**config.mk**
```make
export PLATFORM = ihp-sg13g2
export DESIGN_NAME = bus_arbiter16
export DESIGN_NICKNAME = d
export VERILOG_FILES = /design/src/rtl/bus_arbiter16.sv
export SDC_FILE = /design/constraint.sdc
export NUM_CORES = 1
export LEC_CHECK = 0
export BUFFER_PORTS_ARGS = -buffer_cell sg13g2_buf_2
export CORE_MARGIN = 25
export CORE_UTILIZATION = 69
export CTS_BUF_LIST = sg13g2_buf_2
export DETAILED_ROUTE_END_ITERATION = 8
export PLACE_DENSITY = 0.95
export REMOVE_ABC_BUFFERS = 1
export SLEW_MARGIN = 15
export SYNTH_ARGS = -nofsm -noshare
export SYNTH_HDL_FRONTEND = slang
export SYNTH_SLANG_ARGS = --single-unit
export TNS_END_PERCENT = 1
```
**constraint.sdc**
```tcl
create_clock -name clk -period 4 [get_ports clk]
set_input_delay 0.4 -clock clk [delete_from_list [all_inputs] [get_ports clk]]
set_output_delay 0.4 -clock clk [all_outputs]
set_load 0.05 [all_outputs]
```
**src/rtl/bus_arbiter16.sv**
```systemverilog
// Round-robin arbiter granting one 8-bit system bus to one of 16 requesters, with a one-cycle turnaround gap.
// Define ARB_TIMEOUT_EN to enable the HOLD_MAX hold-time watchdog and the timeout pulse.
module bus_arbiter16 #(
  parameter int unsigned HOLD_MAX = 15
) (
  input  logic        clk,
  input  logic        rst_n,
  input  logic [15:0] req,
  input  logic        rel,
  output logic [15:0] gnt,
  output logic [3:0]  gnt_idx,
  output logic        gnt_valid,
  output logic        timeout
);

  localparam logic [1:0] ST_IDLE = 2'd0;
  localparam logic [1:0] ST_BUSY = 2'd1;
  localparam logic [1:0] ST_GAP  = 2'd2;

  logic [1:0]  state_q, state_d;
  logic [3:0]  ptr_q, ptr_d;
  logic [3:0]  owner_q, owner_d;
  logic        pick_found_s;
  logic [3:0]  pick_idx_s;
  logic [3:0]  cand_s;
  logic        end_norm_s;
  logic        wd_hit_s;
`ifdef ARB_TIMEOUT_EN
  localparam logic [7:0] HOLD_LIM = HOLD_MAX[7:0];
  logic [7:0]  hold_q, hold_d;
  logic        wd_q, wd_d;
`endif

  function automatic logic [15:0] onehot16(input logic [3:0] idx);
    onehot16 = 16'h0001 << idx;
  endfunction

  // Round-robin search: first set request at or after ptr, wrapping 15 -> 0.
  always_comb begin
    pick_found_s = 1'b0;
    pick_idx_s   = ptr_q;
    cand_s       = 4'd0;
    for (int i = 0; i < 16; i++) begin
      cand_s = ptr_q + i[3:0];
      if (!pick_found_s && req[cand_s]) begin
        pick_found_s = 1'b1;
        pick_idx_s   = cand_s;
      end else begin
        pick_found_s = pick_found_s;
      end
    end
  end

  // Tenure end conditions; a normal release wins over a coincident watchdog expiry.
  always_comb begin
    end_norm_s = rel | ~req[owner_q];
`ifdef ARB_TIMEOUT_EN
    wd_hit_s   = (hold_q == HOLD_LIM);
`else
    wd_hit_s   = 1'b0;
`endif
  end

  // Next-state logic for the IDLE/BUSY/GAP controller.
  always_comb begin
    state_d = state_q;
    ptr_d   = ptr_q;
    owner_d = owner_q;
`ifdef ARB_TIMEOUT_EN
    hold_d  = hold_q;
    wd_d    = wd_q;
`endif
    case (state_q)
      ST_IDLE: begin
        if (pick_found_s) begin
          state_d = ST_BUSY;
          owner_d = pick_idx_s;
          ptr_d   = pick_idx_s + 4'd1;
`ifdef ARB_TIMEOUT_EN
          hold_d  = 8'd1;
          wd_d    = 1'b0;
`endif
        end else begin
          state_d = ST_IDLE;
        end
      end
      ST_BUSY: begin
        if (end_norm_s || wd_hit_s) begin
          state_d = ST_GAP;
`ifdef ARB_TIMEOUT_EN
          wd_d    = ~end_norm_s;
`endif
        end else begin
          state_d = ST_BUSY;
`ifdef ARB_TIMEOUT_EN
          hold_d  = (hold_q == 8'hFF) ? hold_q : hold_q + 8'd1;
`endif
        end
      end
      ST_GAP: begin
        state_d = ST_IDLE;
`ifdef ARB_TIMEOUT_EN
        hold_d  = 8'd0;
`endif
      end
      default: begin
        state_d = ST_IDLE;
      end
    endcase
  end

  // State registers with asynchronous active-low reset.
  always_ff @(posedge clk or negedge rst_n) begin
    if (!rst_n) begin
      state_q <= ST_IDLE;
      ptr_q   <= 4'd0;
      owner_q <= 4'd0;
`ifdef ARB_TIMEOUT_EN
      hold_q  <= 8'd0;
      wd_q    <= 1'b0;
`endif
    end else begin
      state_q <= state_d;
      ptr_q   <= ptr_d;
      owner_q <= owner_d;
`ifdef ARB_TIMEOUT_EN
      hold_q  <= hold_d;
      wd_q    <= wd_d;
`endif
    end
  end

  // Outputs decode registered state only, so reset clears them immediately.
  always_comb begin
    if (state_q == ST_BUSY) begin
      gnt       = onehot16(owner_q);
      gnt_idx   = owner_q;
      gnt_valid = 1'b1;
    end else begin
      gnt       = 16'h0000;
      gnt_idx   = 4'd0;
      gnt_valid = 1'b0;
    end
`ifdef ARB_TIMEOUT_EN
    timeout = (state_q == ST_GAP) & wd_q;
`else
    timeout = 1'b0;
`endif
  end

endmodule

```
==> metrics.md <==
| Metric | Value |
|---|---|
| Post-Route Setup TNS | `0 ns` |
| Detailed placement HPWL | `11,800 um` |
| Vias in the first global route | `3,288` |
| Buf/Inv on CP | `3` |
| Gpl congestion | `0.5418` |
| Area leader, netlist | `mux4_1` |
| Critical path's top delay family | `simple AND/OR/NAND/NOR gates` |
| Largest net degree at the start of global routing | `9` |
| Post-synth top cells | `o21ai_1, mux4_1, nand2_1` |
| Slowest-stage cell, CP | `mux4_1` |
| Synth Cell Area | `0.005844 mm2` |
| Initial antenna violation count | `0` |
| Layout Skew | `0.002625 ns` |
| Final setup fails | `0` |
| Max clock buf depth | `2` |
| Pre-antenna DRT Iters | `5` |
| Max-slew violations | `0` |
| Area added between synthesis and finish | `1.180%` |
| Place WS | `0.9954 ns` |
| TritonCTS buffer count | `3` |
| Yosys cell types | `36` |
| Setup Buffers After CTS | `0` |
| Clk pin slew, worst setup/hold paths | `0.06 ns` |
| Routed length per instance | `30.68 um` |
| Cts repair resizes | `0` |
| Worst Path Max Fanout | `8` |
| FF/Latch Area | `489.9 um2` |
| Die span in y | `142.0 um` |
| Layout fillers | `371` |
| CTS sink cnt | `10` |
| Dominant synthesized flop cell | `dfrbpq_1` |
| Share of the clock period used by the worst path | `0.7769` |
| Skew-Pair Late Insertion Delay | `0.16 ns` |
| Share of Yosys cell area claimed by the top area cell type | `0.2282` |
| Final ANT Viol Nets | `0` |
| Util after Layout | `0.7458` |
| Crit-path max cell delay | `0.29 ns` |
| Post-synthesis sequential area ratio | `0.08383` |
| Diodes inserted | `0` |
| Number of synthesized register bits | `10` |
| H-Tree Depth | `1` |
| Global-route wire length before repair | `21,790 um` |
| Row Count | `23` |
| Top Ports | `41` |
| Worst Setup End Kind | `register` |
| Worst slew pin tran | `0.4844 ns` |
| Share of layout cells above drive strength 1 | `0.1212` |
| Crit Path Class | `reg -> reg` |
| Most common cell in the netlist | `o21ai_1` |
| Max-fanout violation count | `0` |
| Fin. Hold Viols | `0` |
| Max frequency | `321.8 MHz` |
| Net count, final | `483` |
| Most frequent CP cell | `buf_1` |
| Gate Count Post-Synth | `436` |
| CTS root buffer | `buf_2` |
| Status | `complete, no violations` |
| Yosys warnings | `1` |
| Area of the multi-input gates | `0.004661 mm2` |
| Routed via count | `3,711` |
| Hold Buf Count CTS | `0` |
| Cells along the critical path | `buf_1 > buf_1 > buf_1 > mux4_1 > nand4_1 > nand3_1 > nor4_2 > nand2_2 > or2_1 > nor4_2 > a221oi_1 > a22oi_1 > nand4_1 > xnor2_1 > o21ai_1` |
| RSZ-0062 raised after global routing | `false` |
| CTS tree | `built` |
| Synth area leaders | `mux4_1, dfrbpq_1, mux2_1, o21ai_1, nand2_1` |
| Core ar. | `0.007929 mm2` |
| Number of well taps | `0` |
| Clock period minus worst slack | `3.108 ns` |
| Mapped Avg Cell Area | `13.40 um2` |
| Buffers on Ports | `39` |
| GR Overflow Total | `0` |
| Final WL | `14,170 um` |
| Setup WS post-layout | `0.8923 ns` |
| Max-cap violations | `0` |
| Die area | `0.02017 mm2` |
| Startpoint Class | `register` |
| Global-route usage over all layers | `0.09236` |
| Die Width | `142.0 um` |
| Via-to-Cell Ratio | `8.032` |
| Relative slew slack | `0.8068` |
| DRC Markers | `0` |
| Starting Density | `0.7371` |
| Worst min-delay path class | `reg -> reg` |
| Initial DRC count | `477` |
| Worst EP arrival | `3.14 ns` |
| WP data required | `4.03 ns` |
## layer usage
layer	track usage	part of all wire	up-vias	routed length [um]
Metal1	-	-	1698	-
Metal2	0.2566	0.49	1721	6960
Metal3	0.1268	0.40	286	5609
Metal4	0.001860	0.11	6	1561
Metal5	0	0.0029	-	41
## worst paths after layout
kind / startpoint / end / slack [ns] / depth (start not counted)
max: ptr_q[1]$_DFFE_PN0P_ / ptr_q[3]$_DFFE_PN0P_ / 0.89 / 15
min: ptr_q[3]$_DFFE_PN0P_ / ptr_q[3]$_DFFE_PN0P_ / 0.31 / 2
max reg2reg: ptr_q[1]$_DFFE_PN0P_ / ptr_q[3]$_DFFE_PN0P_ / 0.89 / 15
min reg2reg: ptr_q[3]$_DFFE_PN0P_ / ptr_q[3]$_DFFE_PN0P_ / 0.31 / 2
max in group asynchronous: rst_n / owner_q[0]$_DFFE_PN0P_ / 3.29 / 2
min in group asynchronous: rst_n / ptr_q[3]$_DFFE_PN0P_ / 0.42 / 1
## sequential cells by signal (all words and copies together), names as in the netlist
register / count
owner_q: 4
state_q: 2
ptr_q: 4
## cells by family (layout without fill, tap and decap cells)
family | count (synthesis) | after routing | synth area share
other cells | 1 | 1 | 0.001242
flops | 10 | 10 | 0.08383
simple gates | 181 | 181 | 0.2850
buf+inv | 72 | 98 | 0.1174
xor+xnor | 14 | 14 | 0.03477
mux | 58 | 58 | 0.2996
compound gates | 100 | 100 | 0.1781
## cell type report
cell class	count	share of cell area
timing repair buffer	77	0.1065
multi-input combinational	353	0.7883
tie	1	0.001227
inverter	18	0.01657
sequential	10	0.08285
clock buffer	3	0.004603
## layout by cell type, fill, tap and decap left out, types with 5 or more instances in the layout
cell type / count
dfrbpq_1: 10
o21ai_1: 42
a22oi_1: 13
mux2_1: 23
buf_1: 38
a21o_1: 14
nor4_1: 9
nand4_1: 7
inv_1: 18
and2_1: 12
nand2b_1: 17
buf_2: 42
nor2b_1: 10
xnor2_1: 13
a21oi_1: 20
a221oi_1: 10
nor3_1: 13
nand2_1: 35
nor2_1: 26
mux4_1: 35
nand3_1: 27
or2_1: 5
## per-stage QoR
step | cells | cell area, um2 | hold WS, ns
after global routing | 462 | 5913 | 0.3240
after floorplan | 382 | 5256 | 0.3065
after CTS | 462 | 5913 | 0.3066
after global placement | 459 | 5886 | 0.2735
final | 462 | 5913 | 0.3087
after detailed placement | 459 | 5886 | 0.2912
## tightest hold or removal path: cells and delay by family, from the launching register on
kind / cells / cell delay, ns
flip-flops: 1 / 0.20
AND/OR/NAND/NOR: 1 / 0.04
AO/OA/AOI/OAI: 1 / 0.04
Power is not shown: default switching activity piles up to over one toggle a cycle in this logic, so the estimate is an artifact.
